`config.mk`:
```
export PLATFORM = ihp-sg13g2
export DESIGN_NAME = rv_mem_arb
export DESIGN_NICKNAME = d
export VERILOG_FILES = /design/src/rtl/rv_mem_arb.sv
export SDC_FILE = /design/constraint.sdc
export NUM_CORES = 1
export LEC_CHECK = 0
export BUFFER_PORTS_ARGS = -buffer_cell sg13g2_buf_2
export CORE_ASPECT_RATIO = 0.8
export CORE_MARGIN = 20
export CORE_UTILIZATION = 30
export DETAILED_ROUTE_END_ITERATION = 6
export PLACE_DENSITY = 0.88
export SLEW_MARGIN = 20
export SYNTH_ARGS = -nofsm -noshare
export SYNTH_HDL_FRONTEND = slang
export SYNTH_SLANG_ARGS = --single-unit
```
`constraint.sdc`:
```
create_clock -name clk -period 1.4 [get_ports clk]
set_input_delay 0 -clock clk [delete_from_list [all_inputs] [get_ports clk]]
set_output_delay 0 -clock clk [all_outputs]
set_load 0.05 [all_outputs]
```
`src/rtl/rv_mem_arb.sv`:
```
// rv_mem_arb: shares one single-port synchronous memory between the core's
// instruction-fetch port and data port.
//
// Arbitration is combinational with one grant per cycle. The data port wins
// conflicts unless fetch has been denied STARVE_MAX consecutive cycles, in
// which case fetch is forced through. Read data is steered back using a
// RD_LAT-deep {valid, owner} tag pipeline that matches the memory latency.
//
// Ports:
//   clk, rst_n                  clock, asynchronous active-low reset
//   if_req/if_addr -> if_gnt    fetch request channel
//   if_rvalid/if_rdata          fetch read response
//   d_req/d_we/d_addr/d_wdata   data request channel -> d_gnt
//   d_rvalid/d_rdata            data read response (reads only)
//   mem_en/we/addr/wdata        memory request, mem_rdata RD_LAT cycles later
//   perf_conflicts              cycles with both requests present
//   perf_starve_wins            conflicts won by fetch via the starvation guard
//
// Build option: define RV_MEM_ARB_PERF_EN to build the two performance
// counters; otherwise both perf outputs are tied to zero.

module rv_mem_arb #(
  parameter int ADDR_W     = 32,
  parameter int DATA_W     = 32,
  parameter int RD_LAT     = 1,
  parameter int STARVE_MAX = 4
) (
  input  logic              clk,
  input  logic              rst_n,
  input  logic              if_req,
  input  logic [ADDR_W-1:0] if_addr,
  output logic              if_gnt,
  output logic              if_rvalid,
  output logic [DATA_W-1:0] if_rdata,
  input  logic              d_req,
  input  logic              d_we,
  input  logic [ADDR_W-1:0] d_addr,
  input  logic [DATA_W-1:0] d_wdata,
  output logic              d_gnt,
  output logic              d_rvalid,
  output logic [DATA_W-1:0] d_rdata,
  output logic              mem_en,
  output logic              mem_we,
  output logic [ADDR_W-1:0] mem_addr,
  output logic [DATA_W-1:0] mem_wdata,
  input  logic [DATA_W-1:0] mem_rdata,
  output logic [31:0]       perf_conflicts,
  output logic [31:0]       perf_starve_wins
);

  localparam int SW = (STARVE_MAX > 0) ? $clog2(STARVE_MAX + 1) : 1;
  localparam logic [SW-1:0] STARVE_LIM = SW'(STARVE_MAX);

  logic [SW-1:0]     starve_cnt_q, starve_cnt_d;
  logic [RD_LAT-1:0] tag_vld_q, tag_vld_d;
  logic [RD_LAT-1:0] tag_own_q, tag_own_d;
  logic              arb_if, arb_d;

  // Raw arbitration result. State updates use it directly; only the visible
  // grants are masked by rst_n, since all flops are held in reset anyway.
  always_comb begin
    arb_if = 1'b0;
    arb_d  = 1'b0;
    if (if_req && d_req) begin
      arb_if = (starve_cnt_q == STARVE_LIM);
      arb_d  = !arb_if;
    end else begin
      arb_if = if_req;
      arb_d  = d_req;
    end
  end

  assign if_gnt = arb_if & rst_n;
  assign d_gnt  = arb_d & rst_n;

  always_comb begin
    mem_en    = if_gnt | d_gnt;
    mem_we    = d_gnt & d_we;
    mem_addr  = '0;
    mem_wdata = '0;
    if (d_gnt) begin
      mem_addr  = d_addr;
      mem_wdata = d_wdata;
    end else if (if_gnt) begin
      mem_addr  = if_addr;
    end
  end

  always_comb begin
    starve_cnt_d = '0;
    if (if_req && !arb_if) begin
      starve_cnt_d = (starve_cnt_q == STARVE_LIM) ? starve_cnt_q
                                                  : starve_cnt_q + SW'(1);
    end
  end

  // Stage 0 captures the access issued this cycle; the last stage lines up
  // with mem_rdata. Writes enter as invalid so they never raise rvalid.
  always_comb begin
    tag_vld_d    = '0;
    tag_own_d    = '0;
    tag_vld_d[0] = arb_if | (arb_d & ~d_we);
    tag_own_d[0] = arb_d;
    for (int unsigned i = 1; i < RD_LAT; i++) begin
      tag_vld_d[i] = tag_vld_q[i-1];
      tag_own_d[i] = tag_own_q[i-1];
    end
  end

  always_ff @(posedge clk or negedge rst_n) begin
    if (!rst_n) begin
      starve_cnt_q <= '0;
      tag_vld_q    <= '0;
      tag_own_q    <= '0;
    end else begin
      starve_cnt_q <= starve_cnt_d;
      tag_vld_q    <= tag_vld_d;
      tag_own_q    <= tag_own_d;
    end
  end

  assign if_rvalid = tag_vld_q[RD_LAT-1] & ~tag_own_q[RD_LAT-1];
  assign d_rvalid  = tag_vld_q[RD_LAT-1] &  tag_own_q[RD_LAT-1];
  assign if_rdata  = mem_rdata;
  assign d_rdata   = mem_rdata;

`ifdef RV_MEM_ARB_PERF_EN
  logic [31:0] perf_conf_q, perf_conf_d;
  logic [31:0] perf_win_q, perf_win_d;

  always_comb begin
    perf_conf_d = perf_conf_q;
    perf_win_d  = perf_win_q;
    if (if_req && d_req) begin
      perf_conf_d = perf_conf_q + 32'd1;
      if (arb_if) perf_win_d = perf_win_q + 32'd1;
    end
  end

  always_ff @(posedge clk or negedge rst_n) begin
    if (!rst_n) begin
      perf_conf_q <= '0;
      perf_win_q  <= '0;
    end else begin
      perf_conf_q <= perf_conf_d;
      perf_win_q  <= perf_win_d;
    end
  end

  assign perf_conflicts   = perf_conf_q;
  assign perf_starve_wins = perf_win_q;
`else
  assign perf_conflicts   = '0;
  assign perf_starve_wins = '0;
`endif

endmodule

```
`ihp-sg13g2_excerpts/config.mk`:
```
# Some lines of ihp-sg13g2/config.mk
# A value set with ?= is a default, which the design's own settings replace.
export DONT_USE_CELLS += \
sg13g2_lgcp_1 \
sg13g2_sighold \
sg13g2_slgcp_1 \
sg13g2_dfrbp_2
export MIN_ROUTING_LAYER    ?= Metal2
export MAX_ROUTING_LAYER    ?= Metal5
```
`ihp-sg13g2_excerpts/tech.lef`:
```
# Some lines of ihp-sg13g2/lef/sg13g2_tech.lef
LAYER Metal1
  TYPE ROUTING ;
  DIRECTION HORIZONTAL ;
  PITCH 0.42 ;
  WIDTH 0.16 ;
END Metal1
LAYER Metal2
  TYPE ROUTING ;
  DIRECTION VERTICAL ;
  PITCH 0.48 ;
  WIDTH 0.20 ;
END Metal2
LAYER Metal3
  TYPE ROUTING ;
  DIRECTION HORIZONTAL ;
  PITCH 0.42 ;
  WIDTH 0.20 ;
END Metal3
LAYER Metal4
  TYPE ROUTING ;
  DIRECTION VERTICAL ;
  PITCH 0.48 ;
  WIDTH 0.20 ;
END Metal4
LAYER Metal5
  TYPE ROUTING ;
  DIRECTION HORIZONTAL ;
  PITCH 0.42 ;
  WIDTH 0.20 ;
END Metal5
# Some lines of ihp-sg13g2/lef/sg13g2_stdcell.lef
SITE CoreSite
  CLASS CORE ;
  SIZE 0.48 BY 3.78 ;
END CoreSite
```
`ihp-sg13g2_excerpts/setRC.tcl`:
```
# Some lines of ihp-sg13g2/setRC.tcl
# kohm/um and pF/um, for estimates until the routed wires are extracted.
set_layer_rc -layer Metal2 -resistance 2.53519E-03 -capacitance 1.69121E-04
set_layer_rc -layer Metal3 -resistance 1.54329E-03 -capacitance 1.82832E-04
set_layer_rc -layer Metal4 -resistance 6.31424E-04 -capacitance 1.66454E-04
set_layer_rc -layer Metal5 -resistance 6.84051E-04 -capacitance 8.57431E-05
set_wire_rc -signal -resistance 2.07259E-03 -capacitance 1.73072E-04
set_wire_rc -clock -resistance 2.48603E-03 -capacitance 1.44812E-04
```
`ihp-sg13g2_excerpts/cells.lib`:
```
/* Parts of the Liberty data used for synthesis and timing (excerpt, values as in the source).
   Cells: for some kinds of gate, the type with the most total area after synthesis of the first
   run. It also covers part of the worst setup path after synthesis of the first run. Some of that
   path's arcs have their delay table, with only the index points near the path's slews and loads.
   Further tables are examples, with their first few index points only. Other cells, attributes and
   tables are omitted. */
/* ihp-sg13g2/lib/sg13g2_stdcell_typ_1p20V_25C.lib */
library (sg13g2_stdcell_typ_1p20V_25C) {
  delay_model : table_lookup;
  capacitive_load_unit (1,pf);
  leakage_power_unit : "1pW";
  time_unit : "1ns";
  voltage_unit : "1V";
  nom_temperature : 25;
  nom_voltage : 1.2;
  operating_conditions (sg13g2_stdcell_typ_1p20V_25C) {
    process : 1;
    temperature : 25;
    voltage : 1.2;
  }
  power_lut_template (POWER_7x7ds1) {
    variable_1 : input_transition_time;
    variable_2 : total_output_net_capacitance;
  }
  lu_table_template (TIMING_DELAY_7x7ds1) {
    variable_1 : input_net_transition;
    variable_2 : total_output_net_capacitance;
  }
  cell (sg13g2_a21o_1) {
    area : 12.7008;
    cell_leakage_power : 158.296;
    pin (X) {
      direction : "output";
      function : "((A1*A2)+B1)";
      max_capacitance : 0.3;
    }
    pin (A1) {
      direction : "input";
      capacitance : 0.00271758;
    }
    pin (A2) {
      direction : "input";
      capacitance : 0.00280734;
    }
    pin (B1) {
      direction : "input";
      capacitance : 0.00263163;
    }
  }
  cell (sg13g2_and2_1) {
    area : 9.072;
    cell_leakage_power : 137.61;
    pin (X) {
      direction : "output";
      function : "(A*B)";
      max_capacitance : 0.3;
    }
    pin (A) {
      direction : "input";
      capacitance : 0.00254256;
    }
    pin (B) {
      direction : "input";
      capacitance : 0.00253612;
    }
  }
  cell (sg13g2_buf_1) {
    area : 7.2576;
    cell_leakage_power : 110.317;
    pin (X) {
      direction : "output";
      function : "A";
      max_capacitance : 0.3;
      internal_power () {
        related_pin : "A";
        rise_power (POWER_7x7ds1) {
          index_1 ("0.0186, 0.0966, 0.174");
          index_2 ("0.001, 0.0234, 0.039");
          values ( \
            "0.00571442, 0.00612442, 0.00611389", \
            "0.00544305, 0.00577911, 0.00585591", \
            "0.00548104, 0.00572757, 0.00573619" \
          );
        }
      }
    }
    pin (A) {
      direction : "input";
      capacitance : 0.00226339;
    }
  }
  cell (sg13g2_buf_8) {
    area : 23.5872;
    pin (X) {
      direction : "output";
      function : "A";
      max_capacitance : 2.4;
      timing () {
        related_pin : "A";
        timing_sense : positive_unate;
        timing_type : combinational;
        cell_rise (TIMING_DELAY_7x7ds1) {
          index_1 ("0.0186, 0.0966");
          index_2 ("0.001, 0.1872, 0.312");
          values ( \
            "0.0558704, 0.128711, 0.172578", \
            "0.0936785, 0.167695, 0.211413" \
          );
        }
      }
    }
    pin (A) {
      direction : "input";
      capacitance : 0.00856578;
    }
  }
  cell (sg13g2_dfrbpq_1) {
    area : 48.9888;
    cell_leakage_power : 510.516;
    pin (Q) {
      direction : "output";
      function : "IQ";
      max_capacitance : 0.3;
      timing () {
        related_pin : "CLK";
        timing_sense : non_unate;
        timing_type : rising_edge;
        cell_fall (TIMING_DELAY_7x7ds1) {
          index_1 ("0.0186, 0.0966");
          index_2 ("0.001, 0.0234, 0.039");
          values ( \
            "0.154285, 0.209118, 0.243731", \
            "0.191894, 0.246853, 0.281603" \
          );
        }
      }
    }
    pin (CLK) {
      direction : "input";
      capacitance : 0.00276968;
    }
    pin (D) {
      direction : "input";
      capacitance : 0.00141962;
    }
    pin (RESET_B) {
      direction : "input";
      capacitance : 0.00508666;
    }
    ff (IQ,IQN) {
      clear : "RESET_B'";
      clocked_on : "CLK";
      next_state : "D";
    }
  }
  cell (sg13g2_nand2b_1) {
    area : 9.072;
    pin (Y) {
      direction : "output";
      function : "!(!A_N*B)";
      max_capacitance : 0.3;
      timing () {
        related_pin : "A_N";
        timing_sense : positive_unate;
        timing_type : combinational;
        cell_fall (TIMING_DELAY_7x7ds1) {
          index_1 ("0.0186, 0.0966");
          index_2 ("0.001, 0.0234, 0.039");
          values ( \
            "0.0626503, 0.158686, 0.222765", \
            "0.0948581, 0.191487, 0.25572" \
          );
        }
      }
    }
    pin (A_N) {
      direction : "input";
      capacitance : 0.00224218;
    }
    pin (B) {
      direction : "input";
      capacitance : 0.00302537;
    }
  }
  cell (sg13g2_o21ai_1) {
    area : 9.072;
    pin (Y) {
      direction : "output";
      function : "!((A1+A2)*B1)";
      max_capacitance : 0.3;
      timing () {
        related_pin : "A2";
        timing_sense : negative_unate;
        timing_type : combinational;
        cell_rise (TIMING_DELAY_7x7ds1) {
          index_1 ("0.0186, 0.0966");
          index_2 ("0.001, 0.0234, 0.039");
          values ( \
            "0.0584838, 0.216364, 0.323736", \
            "0.0878974, 0.251992, 0.359716" \
          );
        }
      }
    }
    pin (A1) {
      direction : "input";
      capacitance : 0.00337155;
    }
    pin (A2) {
      direction : "input";
      capacitance : 0.0033406;
    }
    pin (B1) {
      direction : "input";
      capacitance : 0.00320963;
    }
  }
}
```
# ---- Cells and area after synthesis of the first run, for the excerpt's cell types
# cell_type count area_um2
set synth_cells_by_type {}
lappend synth_cells_by_type {buf_1 129 936.2}
lappend synth_cells_by_type {and2_1 66 598.8}
lappend synth_cells_by_type {a21o_1 32 406.4}
lappend synth_cells_by_type {dfrbpq_1 5 244.9}
lappend synth_cells_by_type {buf_8 4 94.3}
lappend synth_cells_by_type {o21ai_1 3 27.2}
lappend synth_cells_by_type {nand2b_1 1 9.1}
lappend synth_cells_by_type {{types not in the excerpt (15)} 25 250.4}
lappend synth_cells_by_type {total 265 2567.4}

# ---- Cell delays on the worst setup path before layout of the first run
# Ideal clock, no wire load.
dict set report synth_path_start {
  path_kind {register to output}
  launch_clk_at_ns 0.0000
}
# cell_type arc edges input_slew_ns fanout load_cap_pF arc_delay_ns
set synth_path_arcs {}
lappend synth_path_arcs {dfrbpq_1 CLK->Q rise->fall 0.0000 5 0.0178 0.1865}
lappend synth_path_arcs {nand2b_1 A_N->Y fall->fall 0.0627 1 0.0032 0.0901}
lappend synth_path_arcs {o21ai_1 A2->Y fall->rise 0.0383 2 0.0057 0.0992}
lappend synth_path_arcs {and3_1 C->X rise->rise 0.0966 1 0.0087 0.1581}
lappend synth_path_arcs {buf_8 A->X rise->rise 0.0542 6 0.0347 0.0864}
lappend synth_path_arcs {buf_8 A->X rise->rise 0.0322 10 0.0757 0.0917}
lappend synth_path_arcs {a21o_1 A2->X rise->rise 0.0509 1 0.0500 0.2438}
dict set report synth_capture {
  t_arrival_ns 0.9559
  required_time_ns 1.4000
  setup_slack_ns 0.4441
}

==> impl_metrics.ini, run 1 <==
[synth]
synth-compound-area-share_pct = 18.2
yosys_register_bits = 5
netlist_instances = 265
synth_comb_area_leader = buffers and inverters
synth_area_mm2 = 0.00257
yosys_warnings = 1
ys_types = 22
synth.area.mux_share_pct = 0
syn_area_per_cell_um2 = 9.69
synth_xor_area_share_pct = 1.13
synth_simple_gate_area_share_pct = 27.8
ys_seq_area_share_pct = 9.54

[worst_setup_path]
end_kind = primary output
reg2reg_depth = 4
crit_path_start = starve_cnt_q[1]
critPathKind = flop to primary output
r2r_start = starve_cnt_q[1]
crit_fanout = 8
cp-start-kind = flop
r2r_slack_ns = 0.73
arrival_ns = 1.28
required_ns = 1.40

[cells_and_area]
instances_no_fill = 381
antenna_cells = 0
final_common_cell = buf_2
drive_gt1_share_pct = 47.8
nNetsFinal = 515
finish.utilization_pct = 45.2
nFillCells = 543
final_cell_mix = 170 x buf_2, 66 x and2_1, 64 x tielo
syn2layout_area_growth_pct = 44.3

[clock_network]
clkLatencyLatePin_ns = 0.15
cts_buffers = 3
ctsHtreeMaxLevel = 1
cts_root_buffer = buf_4
cts_sinks = 5
cts_tree = built
ctsLongestPathBuffers = 2
clkTransAtPathRegs_ns = 0.03

[pwr]
ir_drop_uv = 2770
finalPower_uw = 939
p_leak_uw = 0.301
p_per_area_mw_per_mm2 = 253

[min_path]
hold_class = input port to primary output
holdPathStages = 0
worstHoldStart = mem_rdata[19]

[timing]
timing.setup.tns_ns = 0
fmax_mhz = 784
rsz0062_at_grt = false
fin_crit_ns = 1.28
tightest_slew_ns = 0.153
period_share_pct = 91.1
drv_fanout = 0
slew_headroom_pct = 93.9
clock_skew_ns = 0.000124
hold_viol = 0
slew_violations = 0
finalSetupViolCount = 0

[drt]
wl_metal3_um = 4680
vias = 1693
drt_iter0_markers = 51
drt-wirelength-per-cell_um = 31.3
drtPass1Iterations = 4
wl_metal2_um = 7070
drt_wl_total_um = 11900
vias_per_cell = 4.44
ant_nets = 0
wl_metal4_um = 194
drc = 0

[floorplanning]
start_util_pct = 31.3
die_area_mm2 = 0.0176
taps = 0
coreArea_mm2 = 0.00819
die_x_um = 143
rows = 21
pin_count = 331
dieHeight_um = 123

[place]
io_buffers = 170
gp_congestion = 0.600
dpl.hpwl_um = 11200
dpl.cell_count = 376

[grt]
grt_overflow = 0
grtUsageTotal_pct = 8.66
antenna_found_initial = 0
grt_max_degree = 9
grt_pass1_vias = 1776
grt_pass1_wl_um = 16300

[status]
status = completed

[flow_run]
drv_cap = 0
==> through the flow <==
stage	hold WS, ns	area, um^2	worst slack [ns]
after global routing	0.000483	3710	0.0288
after floorplan	0.0738	3020	0.444
final	0.0000547	3710	0.124
after CTS	0.000269	3690	0.0577
after detailed placement	0.000269	3620	0.235
after global placement	0.000269	3620	0.285
==> sequential cells by signal (all words and copies together), names as in the netlist <==
signal and cells:
starve_cnt_q 3, tag_vld_q 1, tag_own_q 1
==> cell type report <==
class,instances,area (um^2),area share (%)
clock buffer,3,43.5,1.18
multi-input combinational,118,1210,32.6
clock inverter,1,5.44,0.147
sequential,5,245,6.61
timing repair buffer,188,1730,46.6
inverter,2,10.9,0.294
tie,64,464,12.5
==> cells by family after synthesis <==
logic type                Yosys count
buffers and inverters             141
AOI/OAI and AO/OA                  38
and+or+nand+nor                    78
xor gates and xnor gates            2
other                               1
DFF                                 5
==> power breakdown <==
group          switching (uW)  total [uW]  internal [uW]
registers                3.65         202            199
logic                     440         622            182
clock network            34.3         115           79.9
==> per-layer routing <==
metal | share of wire, % | track usage (%)
Metal2 | 59 | 22.6
Metal3 | 39 | 12.6
Metal4 | 1.6 | 0.561
Metal5 | 0 | 0
==> cells in the mapped netlist <==
cell type,number,area share [%]
buf_1,129,36
and2_1,66,23
a21o_1,32,16
dfrbpq_1,5,9.5
buf_2,4,1.4
buf_8,4,3.7
nand2_1,4,1.1
o21ai_1,3,1.1
a21oi_1,2,0.71
buf_4,2,1.1
inv_1,2,0.42
nor2b_2,2,0.99
a21oi_2,1,0.57
and3_1,1,0.49
nand2b_1,1,0.35
nand3b_1,1,0.49
nor2_1,1,0.28
nor2b_1,1,0.35
nor3_1,1,0.35
tielo,1,0.28
xnor2_1,1,0.57
xor2_1,1,0.57
==> what timing repair did <==
| action | 4_1_cts | 5_1_grt |
|---|---|---|
| gates resized for setup | 0 | 4 |
| endpoints found under the hold margin | 1 | 0 |
| hold buffers | 1 | 0 |
| setup buffers | 0 | 0 |
| endpoints found under the setup margin | 0 | 11 |
==> worst max-delay path: stages (launching register included) <==
cell	delay (ns)
dfrbpq_1	0.21
nand2b_1	0.11
o21ai_1	0.11
and3_2	0.19
buf_4	0.13
buf_4	0.12
a21o_1	0.11
buf_2	0.14
==> path summary, 6_finish.rpt <==
check | end
setup reg to reg | tag_vld_q
hold / removal | d_rdata[19]
hold reg to reg | starve_cnt_q[2]
setup / recovery | mem_addr[21]
min in group asynchronous | tag_own_q
max in group asynchronous | starve_cnt_q[1]
(Power assumes the default switching activity.)
==> inputs of run 2 (changes only) <==
--- a/config.mk
+++ b/config.mk
@@ -8,10 +8,9 @@
 export BUFFER_PORTS_ARGS = -buffer_cell sg13g2_buf_2
 export CORE_ASPECT_RATIO = 0.8
 export CORE_MARGIN = 20
-export CORE_UTILIZATION = 30
+export CORE_UTILIZATION = 28
 export DETAILED_ROUTE_END_ITERATION = 6
-export PLACE_DENSITY = 0.88
-export SLEW_MARGIN = 20
+export PLACE_DENSITY = 0.83
 export SYNTH_ARGS = -nofsm -noshare
 export SYNTH_HDL_FRONTEND = slang
 export SYNTH_SLANG_ARGS = --single-unit
==> constraint.sdc (replaced) <==
create_clock -name clk -period 1.35 [get_ports clk]
set_input_delay 0 -clock clk [delete_from_list [all_inputs] [get_ports clk]]
set_output_delay 0 -clock clk [all_outputs]
set_load 0.05 [all_outputs]
==> impl_metrics.ini, run 2 (synthesized netlist as in run 1, its figures left out) <==
[cells_and_area]
syn2layout_area_growth_pct = 44.0
final_common_cell = buf_2
multiInputGateArea_mm2 = 0.00121
drive_gt1_share_pct = 47.5
antenna_cells = 0
nNetsFinal = 517
postLayoutCellArea_mm2 = 0.00370
largest_register_ffs = 3
regArea_um2 = 245
regMostFlops = starve_cnt_q
largest_registers = starve_cnt_q x3, tag_own_q x1, tag_vld_q x1
final_cell_mix = 174 x buf_2, 66 x and2_1, 64 x tielo
nFillCells = 570

[grt]
grt_max_degree = 9
grtUsageTotal_pct = 7.82
antenna_found_initial = 0
grt_pass1_vias = 1727
grt_pass1_wl_um = 15300
grt_overflow = 0

[timing]
period_share_pct = 91.2
finalSetupViolCount = 0
slew_headroom_pct = 94.2
clock_skew_ns = 0.000898
drv_fanout = 0
slew_violations = 0
whs_ns = 0.0000570
rsz0062_at_grt = false
timing.setup.tns_ns = 0
hold_viol = 0
layout_setup_ws_ns = 0.119
fin_crit_ns = 1.23
fmax_mhz = 812
tightest_slew_ns = 0.145

[floorplanning]
pin_count = 331
rows = 21
taps = 0
die_area_mm2 = 0.0185
dieHeight_um = 126
start_util_pct = 30.4
coreArea_mm2 = 0.00846
die_x_um = 147

[drt]
highest_layer = Metal4
vias_per_cell = 4.27
ant_nets = 0
wl_metal3_um = 4830
drt_iter0_markers = 75
drc = 0
drt_wl_total_um = 11300
wl_metal2_um = 6270
wl_metal4_um = 185
drt-wirelength-per-cell_um = 29.5
drtPass1Iterations = 4
vias = 1637

[place]
dpl.hpwl_um = 10500
io_buffers = 170
gp_congestion = 0.616
place_ws_ns = 0.201
placed_cell_area_mm2 = 0.00362

[worst_setup_path]
crit_path_start = starve_cnt_q[1]
reg2reg_depth = 4
end_kind = primary output
r2r-end = tag_vld_q
slowest_delay_ns = 0.22
crit_fanout = 8
cp_common_cell = buf_2
cp-start-kind = flop
critPathKind = flop to primary output
required_ns = 1.35
r2r_start = starve_cnt_q[1]
path_buf_inv = 2
arrival_ns = 1.23
critical-path-slowest-cell = and3_2
cpLargestDelayFamily = simple AND/OR/NAND/NOR gates
path_cells = nand2b_1 > o21ai_1 > and3_2 > buf_2 > a21o_1 > buf_2
r2r_slack_ns = 0.69

[clock_network]
cts_root_buffer = buf_4
cts_tree = built
cts_sinks = 5
clkTransAtPathRegs_ns = 0.03
clkLatencyLatePin_ns = 0.16
ctsHtreeMaxLevel = 1
cts_buffers = 3
ctsLongestPathBuffers = 2

[pwr]
p_leak_uw = 0.316
ir_drop_uv = 2710
p_per_area_mw_per_mm2 = 263
finalPower_uw = 974

[min_path]
holdPathStages = 0
worstHoldStart = mem_rdata[22]
hold_class = input port to primary output
holdPathEnd = if_rdata[22]

[flow_run]
drv_cap = 0

[status]
status = completed
-- run 2: cell types whose count changed in the layout (fill, tap and decap cells not counted), sizes merged --
cell  before  now
buf      190  192
-- run 2: cell type report --
class,instances,share of cell area [%]
Timing Repair Buffer,190,46.5
Multi-Input combinational cell,118,32.7
Tie cell,64,12.6
Sequential cell,5,6.62
Clock buffer,3,1.18
Inverter,2,0.294
Clock inverter,1,0.147
-- run 2: stage by stage --
step	std cells	utilization, %
2_1_floorplan	328	-
3_3_place_gp	377	42.8
3_5_place_dp	377	42.8
4_1_cts	382	43.5
5_1_grt	383	43.7
6_report	383	43.7
-- run 2: repair_timing --
action                                 4_1_cts  5_1_grt
setup endpoints to repair                    0       28
endpoints found under the hold margin        1        0
setup buffers                                0        1
hold buffers                                 1        0
resized for setup                            0        4
-- run 2: worst max path at each step --
stage / endpoint / depth (start not counted) / slack [ns]
2_1_floorplan: mem_addr[22] / 6 / 0.39
3_3_place_gp: mem_addr[17] / 6 / 0.25
3_5_place_dp: mem_addr[2] / 6 / 0.20
4_1_cts: mem_addr[5] / 6 / 0.02
5_1_grt: mem_addr[18] / 6 / 0.02
6_report: mem_addr[2] / 6 / 0.12
-- run 2: layer usage --
metal	vias to the layer above	track usage [%]
Metal4	0	0.528
Metal2	719	19.5
Metal5	-	0
Metal1	873	-
Metal3	45	12.2
-- run 2: where the power goes --
group | switching (uW) | total (uW) | internal (uW)
combinational | 453 | 640 | 187
sequential | 3.76 | 210 | 206
clock | 40.7 | 124 | 83.0
==> inputs of run 3 (changes only) <==
==> constraint.sdc (replaced) <==
create_clock -name clk -period 1.35 [get_ports clk]
set_input_delay 0 -clock clk [delete_from_list [all_inputs] [get_ports clk]]
set_output_delay 0 -clock clk [all_outputs]
set_load 0.1 [all_outputs]
==> impl_metrics.ini, run 3 (synthesized netlist as in run 1, its figures left out) <==
[drt]
drtPass1Iterations = 4
drc = 0
vias_per_cell = 4.36
drt_wl_total_um = 11700
drt_iter0_markers = 107
drt-wirelength-per-cell_um = 30.7
vias = 1668
ant_nets = 0

[floorplanning]
rows = 21
die_area_mm2 = 0.0185
coreArea_mm2 = 0.00846
pin_count = 331
start_util_pct = 30.4
taps = 0
dieHeight_um = 126
die_x_um = 147

[grt]
grtUsageTotal_pct = 8.09
grt_max_degree = 9
grt_pass1_vias = 1757
antenna_found_initial = 0
grt_overflow = 0
grt_pass1_wl_um = 15700

[worst_setup_path]
critPathKind = flop to primary output
slowest_delay_ns = 0.22
r2r-end = tag_vld_q
r2r_start = starve_cnt_q[1]
crit_fanout = 6
critical-path-slowest-cell = buf_2
required_ns = 1.35
r2r_slack_ns = 0.67
end_kind = primary output
reg2reg_depth = 4
path_cells = nand2b_1 > o21ai_1 > and3_2 > buf_1 > a21o_1 > buf_2
cp-start-kind = flop
arrival_ns = 1.26

[clock_network]
ctsHtreeMaxLevel = 1
cts_root_buffer = buf_4
cts_tree = built
cts_sinks = 5
clkLatencyLatePin_ns = 0.16
clkTransAtPathRegs_ns = 0.03
cts_buffers = 3
ctsLongestPathBuffers = 2

[cells_and_area]
final_common_cell = buf_2
regArea_um2 = 245
nNetsFinal = 517
multiInputGateArea_mm2 = 0.00121
largest_register_ffs = 3
syn2layout_area_growth_pct = 81.2
drive_gt1_share_pct = 48.0
antenna_cells = 0
regMostFlops = starve_cnt_q
largest_registers = starve_cnt_q x3, tag_own_q x1, tag_vld_q x1
final_cell_mix = 136 x buf_2, 66 x and2_1, 64 x tielo
nFillCells = 463

[place]
io_buffers = 170
dpl.hpwl_um = 10900
gp_congestion = 0.611
place_ws_ns = 0.122

[min_path]
holdPathEnd = if_rdata[27]
hold_class = input port to primary output
worstHoldStart = mem_rdata[27]
holdPathStages = 0

[pwr]
ir_drop_uv = 4400
finalPower_uw = 1470
p_leak_uw = 0.297
p_per_area_mw_per_mm2 = 315

[timing]
tightest_slew_ns = 0.225
timing.setup.tns_ns = 0
slew_headroom_pct = 91.0
period_share_pct = 93.7
hold_viol = 0
layout_setup_ws_ns = 0.0854
rsz0062_at_grt = false
drv_fanout = 0
fin_crit_ns = 1.26
slew_violations = 0
fmax_mhz = 791
finalSetupViolCount = 0
clock_skew_ns = 0.00141

[flow_run]
drv_cap = 0

[status]
status = completed
run 3: cell count changes in the layout (fill, tap and decap cells not counted):
cell    delta
buf_2     -38
buf_16    +22
buf_8      +6
buf_1      -2
buf_4     +12
run 3: how the worst max path moves through the flow:
stage	startpoint	end	slack [ns]
2_1_floorplan	starve_cnt_q[0]	mem_wdata[17]	0.20
3_3_place_gp	starve_cnt_q[1]	mem_addr[22]	0.21
3_5_place_dp	starve_cnt_q[1]	mem_addr[22]	0.12
4_1_cts	starve_cnt_q[1]	mem_addr[15]	0.005
5_1_grt	starve_cnt_q[1]	mem_addr[5]	0.006
6_report	starve_cnt_q[1]	mem_addr[5]	0.09
run 3: worst max-delay path: cells and delay by family (launching register included):
| kind | cells | cell delay (ns) |
|---|---|---|
| and+or+nand+nor | 2 | 0.31 |
| AOI/OAI and AO/OA | 2 | 0.23 |
| buffers and inverters | 2 | 0.34 |
| DFF | 1 | 0.21 |
run 3: layout make-up:
class	count	share of cell area (%)
clock inverters	1	0.117
multi-input cells	118	26.0
inverters	2	0.234
repair buffers	190	57.5
flip-flops and latches	5	5.27
clock buffers	3	0.936
tie cells	64	9.98
run 3: stage by stage:
step           hold WS, ns  cell area (um^2)  util (%)  cells
2_1_floorplan       0.0738              3020         -    328
3_3_place_gp      0.000542              4490      53.1    375
3_5_place_dp      0.000542              4490      53.1    375
4_1_cts           0.000542              4560      53.9    380
5_1_grt           0.000960              4650      55.0    383
6_report          0.000111              4650      55.0    383
run 3: timing repair:
item / CTS / global route
setup buffers: 0 / 3
hold endpoints to repair: 1 / 0
endpoints found under the setup margin: 25 / 47
hold buffers: 1 / 0
gates resized for setup: 3 / 13
pin swaps: 0 / 2
run 3: layer usage:
metal	vias to the layer above	track usage [%]	wire length (um)	share of wire, %
Metal1	873	-	-	-
Metal2	733	20.9	6520	56
Metal3	62	12.1	4890	42
Metal4	0	0.528	330	2.8
Metal5	-	0	0	0
run 3: power by group:
part | internal, uW | switching (uW)
sequential | 206 | 3.99
clock | 83.1 | 41.1
combinational | 307 | 824
